**config.mk**
```make
export PLATFORM = asap7
export DESIGN_NAME = fifo_burst_reader
export DESIGN_NICKNAME = d
export VERILOG_FILES = /design/src/rtl/fifo_pkg.sv /design/src/rtl/fifo_rd_skid.sv /design/src/rtl/fifo_burst_reader.sv
export SDC_FILE = /design/constraint.sdc
export NUM_CORES = 1
export LEC_CHECK = 0
export BUFFER_PORTS_ARGS = -buffer_cell BUFx4_ASAP7_75t_R
export CAP_MARGIN = 30
export CORE_MARGIN = 1.5
export CORE_UTILIZATION = 59
export CORNER = TC
export DETAILED_ROUTE_END_ITERATION = 12
export PLACE_DENSITY = 0.79
export SETUP_SLACK_MARGIN = 50.0
export SYNTH_ARGS = -nofsm -noshare
export SYNTH_HDL_FRONTEND = slang
export SYNTH_HIERARCHICAL = 1
export SYNTH_MINIMUM_KEEP_SIZE = 0
export SYNTH_SLANG_ARGS = --single-unit
```
**constraint.sdc**
```tcl
# times in ps, capacitances in fF
create_clock -name clk -period 320 [get_ports clk]
set_input_delay 32 -clock clk [delete_from_list [all_inputs] [get_ports clk]]
set_output_delay 32 -clock clk [all_outputs]
set_load 2 [all_outputs]
```
**src/rtl/fifo_pkg.sv**
```systemverilog
// Shared types and constants for the FIFO burst reader.
package fifo_pkg;
    localparam int DEF_DATA_WIDTH = 8;
    localparam int DEF_LEN_W      = 8;
    localparam int BUF_DEPTH      = 2;
    localparam int OCC_W          = $clog2(BUF_DEPTH + 1);
    localparam int PTR_W          = $clog2(BUF_DEPTH);

    typedef enum logic [1:0] {
        IDLE,
        READ,
        DRAIN,
        DONE
    } rd_state_e;
endpackage

```
**src/rtl/fifo_rd_skid.sv**
```systemverilog
// Two-entry output buffer absorbing the FIFO read latency.
module fifo_rd_skid
    import fifo_pkg::*;
#(
    parameter int DATA_WIDTH = DEF_DATA_WIDTH
) (
    input  logic                  clk,
    input  logic                  rst_n,
    input  logic                  push,
    input  logic [DATA_WIDTH-1:0] push_data,
    input  logic                  pop,
    output logic [DATA_WIDTH-1:0] head_data,
    output logic [OCC_W-1:0]      occ
);

    logic [DATA_WIDTH-1:0] mem [BUF_DEPTH];
    logic [PTR_W-1:0]      wr_ptr;
    logic [PTR_W-1:0]      rd_ptr;

    assign head_data = mem[rd_ptr];

    always_ff @(posedge clk or negedge rst_n) begin
        if (!rst_n) begin
            for (int i = 0; i < BUF_DEPTH; i++) begin
                mem[i] <= '0;
            end
            wr_ptr <= '0;
            rd_ptr <= '0;
            occ    <= '0;
        end else begin
            if (push) begin
                mem[wr_ptr] <= push_data;
                wr_ptr      <= wr_ptr + PTR_W'(1);
            end
            if (pop) begin
                rd_ptr <= rd_ptr + PTR_W'(1);
            end
            unique case ({push, pop})
                2'b10:   occ <= occ + OCC_W'(1);
                2'b01:   occ <= occ - OCC_W'(1);
                default: occ <= occ;
            endcase
        end
    end

endmodule

```
**src/rtl/fifo_burst_reader.sv**
```systemverilog
// Burst read master: pops burst_len FIFO words onto a valid/ready stream.
module fifo_burst_reader
    import fifo_pkg::*;
#(
    parameter int DATA_WIDTH = DEF_DATA_WIDTH,
    parameter int LEN_W      = DEF_LEN_W
) (
    input  logic                  clk,
    input  logic                  rst_n,
    input  logic                  start,
    input  logic [LEN_W-1:0]      burst_len,
    output logic                  busy,
    output logic                  done,
    output logic                  fifo_r_en,
    input  logic [DATA_WIDTH-1:0] fifo_data_out,
    input  logic                  fifo_empty,
    output logic                  m_valid,
    input  logic                  m_ready,
    output logic [DATA_WIDTH-1:0] m_data,
    output logic [LEN_W-1:0]      words_left
);

    localparam logic [LEN_W-1:0] ONE = LEN_W'(1);

    rd_state_e        state;
    rd_state_e        state_nx;
    logic [LEN_W-1:0] len_q;
    logic [LEN_W-1:0] issued_q;
    logic [LEN_W-1:0] left_q;
    logic             inflight_q;
    logic [OCC_W-1:0] occ;
    logic [OCC_W:0]   use_nx;
    logic             pop;

    assign m_valid    = (occ != '0);
    assign pop        = m_valid && m_ready;
    assign busy       = (state == READ) || (state == DRAIN);
    assign done       = (state == DONE);
    assign words_left = left_q;

    // Slots committed after this edge: held words plus the one in flight.
    assign use_nx = {1'b0, occ}
                  + (OCC_W + 1)'(inflight_q)
                  - (OCC_W + 1)'(pop);

    always_comb begin
        state_nx  = state;
        fifo_r_en = 1'b0;
        unique case (state)
            IDLE: begin
                if (start) begin
                    state_nx = (burst_len == '0) ? DONE : READ;
                end
            end
            READ: begin
                fifo_r_en = !fifo_empty
                         && (issued_q < len_q)
                         && (use_nx < (OCC_W + 1)'(BUF_DEPTH));
                if (fifo_r_en && ((issued_q + ONE) == len_q)) begin
                    state_nx = DRAIN;
                end
            end
            DRAIN: begin
                if (pop && (left_q == ONE)) begin
                    state_nx = DONE;
                end
            end
            DONE: begin
                state_nx = IDLE;
            end
            default: begin
                state_nx = IDLE;
            end
        endcase
    end

    always_ff @(posedge clk or negedge rst_n) begin
        if (!rst_n) begin
            state      <= IDLE;
            len_q      <= '0;
            issued_q   <= '0;
            left_q     <= '0;
            inflight_q <= 1'b0;
        end else begin
            state      <= state_nx;
            inflight_q <= fifo_r_en;
            if ((state == IDLE) && start) begin
                len_q    <= burst_len;
                left_q   <= burst_len;
                issued_q <= '0;
            end else begin
                if (fifo_r_en) begin
                    issued_q <= issued_q + ONE;
                end
                if (pop && (left_q != '0)) begin
                    left_q <= left_q - ONE;
                end
            end
        end
    end

    fifo_rd_skid #(
        .DATA_WIDTH(DATA_WIDTH)
    ) u_skid (
        .clk       (clk),
        .rst_n     (rst_n),
        .push      (inflight_q),
        .push_data (fifo_data_out),
        .pop       (pop),
        .head_data (m_data),
        .occ       (occ)
    );

endmodule

```
==> impl_metrics.yaml, run 1 <==
status:
  status: "finished with violations"
  violations: "setup timing"
synthesis:
  seq_area_frac_synth_pct: 41.7
  netlist_instances: 302
  synth-warning-count: 33
  avgSynthCellArea_um2: 0.141
  synth-seq-cells: 47
  synth.distinct_cells: 38
  synthesis.area_um2: 42.7
  ys.flop_type: "DFFASRHQNx1"
  ys_async_sr_fraction_pct: 100
route:
  drt_iter0_drc: 96
  routedWlPerCell_um: 1.71
  ant_nets: 0
  via_per_inst: 6.30
  first_pass_iters: 4
  drc: 0
  vias: 3221
  wirelength_um: 874
timing:
  min_period_over_period_pct: 104
  clock.fmax_mhz: 3010
  finalHoldViolations: 0
  max_slew_margin_pct: 63.3
  finalMaxSlewViolations: 0
  rsz0062_at_grt: "true"
  worst_pin_slew_ps: 117
  fin_skew_ps: 6.12
  fin_crit_ps: 332
  fin_ws_ps: -12.2
  setup_viol: 1
  fin_setup_tns_ps: -12.2
flow_run:
  cap_violations: 0
clock_network:
  clock_sinks: 47
  cts_tree: "done"
  clk_pin_slew_worst_paths_ps: 45
  cts.path.max_buffers: 2
  root_buffer: "BUFx2"
  cts_buffers: 5
  cts_max_level: 2
  clock_latency_ps: 58
power_and_ir_drop:
  leakage_nw: 44.3
  powerDensity_nw_per_um2: 21100
  worst_ir_drop_vdd_v: 0.00510
cells_and_area:
  nFillCells: 337
  syn_to_final_growth_pct: 32.6
  postLayoutCellArea_um2: 56.6
  finalNetCount: 469
  drive_gt1_share_pct: 45.9
  antenna-diode-count: 0
global_route:
  grt_max_degree: 48
  grt-ovfl-total: 0
  grt_pass1_vias: 3049
  track_usage_pct: 7.96
  grt_pass1_wl_um: 1420
critical_path:
  critPathMaxStageDelay_ps: 74
  r2r-start: "issued_q[3]"
  critical_path.max_fanout: 3
  crit_type: "flop to output pin"
  critPathLaunchType: "flop"
  arrival_ps: 300
  required_ps: 288
  cp_slowest_cell: "DFFASRHQNx1"
  startpoint: "issued_q[4]"
  path_cells: "BUFx3, XNOR2x2, AND4x1, OAI21x1, NAND2x2, INVx2, BUFx6f"
  worstSetupEndpointType: "output pin"
floorplan:
  dieWidth_um: 11.5
  start_util_pct: 60.1
  rows: 31
  die_h_um: 11.5
  ios: 41
  die-area_um2: 132
  core_area_um2: 71.0
place:
  place_area_um2: 50.3
  dp_hpwl_um: 610
  routabilityCongestion: 0.520
  numPortBuffers: 40
min_path:
  worstHoldPathType: "primary input to asynchronous set/reset pin"
-- critical path: cells and delay by family (launching register included) --
| family | cells | cell delay, ps |
|---|---|---|
| buf+inv | 3 | 56 |
| compound gates | 1 | 24 |
| flops | 1 | 74 |
| simple gates | 2 | 55 |
| xor+xnor | 1 | 31 |
-- power by group --
| group | leakage, nW | internal (W) | switching, W |
|---|---|---|---|
| clock network | 0.853 | 0.0000322 | 0.0000598 |
| logic | 35.4 | 0.000425 | 0.000328 |
| registers | 8.11 | 0.000279 | 0.0000685 |
| total | 44.3 | 0.000736 | 0.000457 |
-- kinds of logic (layout without fill, tap and decap cells) --
| logic type | after synthesis | in the layout | synth area share [%] |
|---|---|---|---|
| compound gates | 76 | 76 | 20.1 |
| simple gates | 96 | 96 | 21.8 |
| flops | 47 | 47 | 41.7 |
| fa+ha+maj | 1 | 1 | 0.307 |
| buf+inv | 60 | 162 | 8.23 |
| other cells | 2 | 47 | 0.205 |
| xor+xnor | 20 | 20 | 7.58 |
-- cell usage in the layout (no fill, tap or decap), types with 2 or more instances in the layout --
cell,count
NOR2x1,9
AND3x2,2
AO21x1,27
OR3x1,9
XNOR2x2,14
TIEHIx1,47
BUFx2,18
NAND2x1,17
AO31x2,3
NAND3x1,2
AND2x2,9
DFFASRHQNx1,47
BUFx6f,8
BUFx3,46
XOR2x2,4
NOR3x1,2
XNOR2x1,2
BUFx4,39
INVx1,40
AOI21x1,3
AND4x1,9
INVx2,8
OA211x2,4
OR2x2,5
OAI21x1,6
OA21x2,25
INVx4,2
AND3x1,14
NAND2x2,6
OA31x2,3
AND3x4,2
OR4x1,5
-- sequential cells by signal, indices dropped and copies added (netlist names) --
signal         count
state              2
issued_q           8
inflight_q         1
u_skid/occ         2
len_q              8
u_skid/wr_ptr      1
u_skid/rd_ptr      1
u_skid/mem        16
words_left         8
-- path summary, 6_finish.rpt --
kind / to / slack (ps) / depth (start not counted)
worst min-delay path: u_skid/mem[8] / 2 / 2
worst max register to register: issued_q[2] / 3 / 9
worst min register to register: u_skid/mem[3] / 67 / 2
max in group asynchronous: issued_q[2] / 281 / 2
min in group clk: u_skid/mem[13] / 12 / 3
worst max-delay path: fifo_r_en / -12 / 7
-- per-layer routing --
| metal | wire length [um] | track usage [%] | up-vias |
|---|---|---|---|
| M3 | 486 | 18.4 | 187 |
| M1 | - | - | 1245 |
| M7 | 0 | 0 | - |
| M2 | 292 | 16.6 | 1761 |
| M6 | 0 | 0 | 0 |
| M4 | 77 | 1.69 | 28 |
| M5 | 18 | 1.44 | 0 |
-- cells in the mapped netlist, drive strengths merged (3+ instances only) --
cell / n / area share [%]
DFFASRHQN: 47 / 42
OA21: 25 / 6.0
OAI21: 6 / 1.6
OR4: 6 / 1.5
AND4: 9 / 2.2
NOR2: 9 / 1.8
INV: 48 / 5.1
XNOR2: 16 / 6.1
AOI21: 3 / 0.82
AND2: 10 / 2.0
XOR2: 4 / 1.5
NAND2: 23 / 5.4
BUF: 12 / 3.1
AO31: 3 / 1.6
OR3: 9 / 1.8
AO21: 28 / 5.8
OR2: 5 / 1.0
AND3: 18 / 3.7
OA31: 3 / 1.5
OA211: 4 / 1.1
-- repair_timing --
item | in CTS | in global routing
endpoints found under the hold margin | 61 | 0
cloned | 0 | 0
gates resized for setup | 16 | 7
setup endpoints to repair | 22 | 29
pin swaps | 22 | 18
setup buffers | 28 | 12
hold buffers | 13 | 0
-- per-stage QoR --
stage / hold WS, ps / worst slack [ps] / std cells / util (%) / power [W]
final: 2.16 / -12.2 / 511 / 79.7 / 0.00119
after global routing: 5.27 / -22.3 / 511 / 79.7 / 0.00123
after CTS: 3.66 / -9.08 / 499 / 77.9 / 0.00116
after detailed placement: 57.6 / 19.3 / 450 / 70.9 / 0.000994
after global placement: 58.0 / 23.0 / 450 / 70.9 / 0.000984
after floorplan: 10.8 / 30.6 / 347 / - / 0.000869
-- area by class of cell --
| class | instances | area, um2 | share of cell area [%] |
|---|---|---|---|
| Tap cell | 62 | 1.81 | 3.20 |
| Inverter | 48 | 2.22 | 3.92 |
| Multi-Input combinational cell | 193 | 21.8 | 38.6 |
| Sequential cell | 47 | 17.8 | 31.5 |
| Tie cell | 47 | 2.06 | 3.63 |
| Timing Repair Buffer | 106 | 10.1 | 17.9 |
| Clock buffer | 6 | 0.569 | 1.01 |
| Clock inverter | 2 | 0.175 | 0.309 |
No activity file was read; power rests on OpenSTA's default activity.
==> run 2, diff against run 1 <==
--- a/config.mk
+++ b/config.mk
@@ -8,10 +8,11 @@
 export BUFFER_PORTS_ARGS = -buffer_cell BUFx4_ASAP7_75t_R
 export CAP_MARGIN = 30
 export CORE_MARGIN = 1.5
-export CORE_UTILIZATION = 59
+export CORE_UTILIZATION = 60
 export CORNER = TC
+export CTS_BUF_LIST = BUFx4_ASAP7_75t_R BUFx8_ASAP7_75t_R
 export DETAILED_ROUTE_END_ITERATION = 12
-export PLACE_DENSITY = 0.79
+export PLACE_DENSITY = 0.8
 export SETUP_SLACK_MARGIN = 50.0
 export SYNTH_ARGS = -nofsm -noshare
 export SYNTH_HDL_FRONTEND = slang
==> run 2 against run 1 <==
The run still ends with setup timing unresolved. First-iteration DRC count fell by 6.3%. Combinational power fell by 1%. Global-route usage fell by 0.16 points. Register-to-register slack improved by 4 ps. Critical path depth did not move. Cell area fell by 1.8%.
==> impl_metrics.yaml, run 2 (synthesized netlist as in run 1, its figures left out) <==
status:
  status: "finished with violations"
  violations: "setup timing"
power_and_ir_drop:
  worst_ir_drop_vdd_v: 0.00496
  leakage_nw: 42.8
  powerDensity_nw_per_um2: 21400
critical_path:
  critical_path.max_fanout: 4
  arrival_ps: 294
  r2r-end: "issued_q[3]"
  critPathLaunchType: "flop"
  ff2ff_setup_slack_ps: 6
  r2r_cells: 9
  r2r-start: "issued_q[3]"
  worstSetupEndpointType: "output pin"
  crit_type: "flop to output pin"
  required_ps: 288
route:
  vias: 3125
  ant_nets: 0
  wirelength_um: 849
  via_per_inst: 6.35
  drc: 0
  routedWlPerCell_um: 1.73
  drt_iter0_drc: 90
  first_pass_iters: 2
global_route:
  use_m3_pct: 17.2
  grtUsagem2_pct: 16.4
  track_usage_pct: 7.79
  grt.m4_usage_pct: 2.03
  grt-busiest-layer: "M3"
  grt_max_degree: 48
  grt_pass1_wl_um: 1380
  grt_pass1_vias: 2952
  grt-ovfl-total: 0
place:
  numPortBuffers: 40
  dp_hpwl_um: 598
  routabilityCongestion: 0.581
  place_area_um2: 50.4
clock_network:
  clock_latency_ps: 58
  clk_pin_slew_worst_paths_ps: 26
  cts_max_level: 2
  cts_tree: "done"
  clock_sinks: 47
  root_buffer: "BUFx4"
  cts_buffers: 5
  cts.path.max_buffers: 2
cells_and_area:
  most-common-layout-cells: "47 x DFFASRHQNx1, 47 x TIEHIx1, 43 x BUFx4"
  antenna-diode-count: 0
  finalNetCount: 453
  syn_to_final_growth_pct: 30.2
  postLayoutCellArea_um2: 55.5
  fin_util_pct: 81.9
  regMostFlops: "u_skid/mem"
  largest_reg_flops: 16
  drive_gt1_share_pct: 43.5
min_path:
  hold_start: "burst_len[1]"
  hold_depth: 2
  hold_end: "words_left[1]"
  worstHoldPathType: "primary input to flop"
timing:
  timing.hold.ws_ps: 1.18
  finalHoldViolations: 0
  fin_ws_ps: -5.76
  fin_skew_ps: 3.42
  min_period_over_period_pct: 102
  finalMaxSlewViolations: 0
  setup_viol: 1
  worst_pin_slew_ps: 134
  fin_crit_ps: 326
  rsz0062_at_grt: "true"
  clock.fmax_mhz: 3070
  max_slew_margin_pct: 58.2
flow_run:
  cap_violations: 0
floorplan:
  dieWidth_um: 11.4
  die_h_um: 11.4
  start_util_pct: 62.9
  rows: 30
  ios: 41
  die-area_um2: 131
  core_area_um2: 67.8
==> run 2: cell types whose count changed in the layout (fill, tap and decap cells not counted), sizes merged <==
cell  change
BUF      -16
INV       -1
==> run 2: worst max-delay path by stage <==
stage	from	endpoint	slack (ps)	cells past startpoint
floorplan	len_q[7]	issued_q[7]	31	7
global placement	issued_q[4]	state[1]	25	6
detailed placement	issued_q[4]	state[1]	22	6
CTS	issued_q[3]	fifo_r_en	-8	7
global route	issued_q[3]	fifo_r_en	-14	7
finish	issued_q[3]	fifo_r_en	-6	7
==> run 2: cell type report <==
type,count,area (um2)
Multi-Input combinational cell,193,21.9
Sequential cell,47,17.8
Fill cell,321,12.2
Timing Repair Buffer,90,9.03
Inverter,48,2.23
Tie cell,47,2.06
Tap cell,60,1.75
Clock buffer,6,0.685
Clock inverter,1,0.0583
==> run 2: routing by layer <==
layer	wire, um	part of all wire, %
M2	295	35
M3	452	53
M4	77	9.1
M5	24	2.8
M6	0	0
M7	0	0
==> run 2: timing repair <==
| item | 4_1_cts | 5_1_grt |
|---|---|---|
| pin swaps | 14 | 21 |
| endpoints found under the hold margin | 47 | 0 |
| hold buffers | 1 | 0 |
| resized for setup | 18 | 9 |
| setup buffers | 22 | 13 |
| setup endpoints to repair | 21 | 19 |
==> run 2: critical path: stages (launching register included) <==
cell and delay, ps:
DFFASRHQNx1 77, XOR2x2 45, NOR2x1 10, OA211x2 38, OAI21x1 23, NAND2x2 15
INVx2 11, BUFx6f 17
==> run 2: where the power goes <==
part	total, W	switching, W	internal [W]
Combinational	0.000743	0.000322	0.000422
Sequential	0.000353	0.0000734	0.000280
Clock	0.0000946	0.0000548	0.0000398
==> run 2: per-stage QoR <==
stage                     total power [W]  TNS [ps]  instances  setup slack (ps)
after floorplan                  0.000869         0        347              30.6
after global placement           0.000987         0        449              25.3
after detailed placement         0.000995         0        449              22.1
after CTS                         0.00115     -8.28        479             -8.28
after global routing              0.00123     -13.7        492             -13.7
final                             0.00119     -5.76        492             -5.76
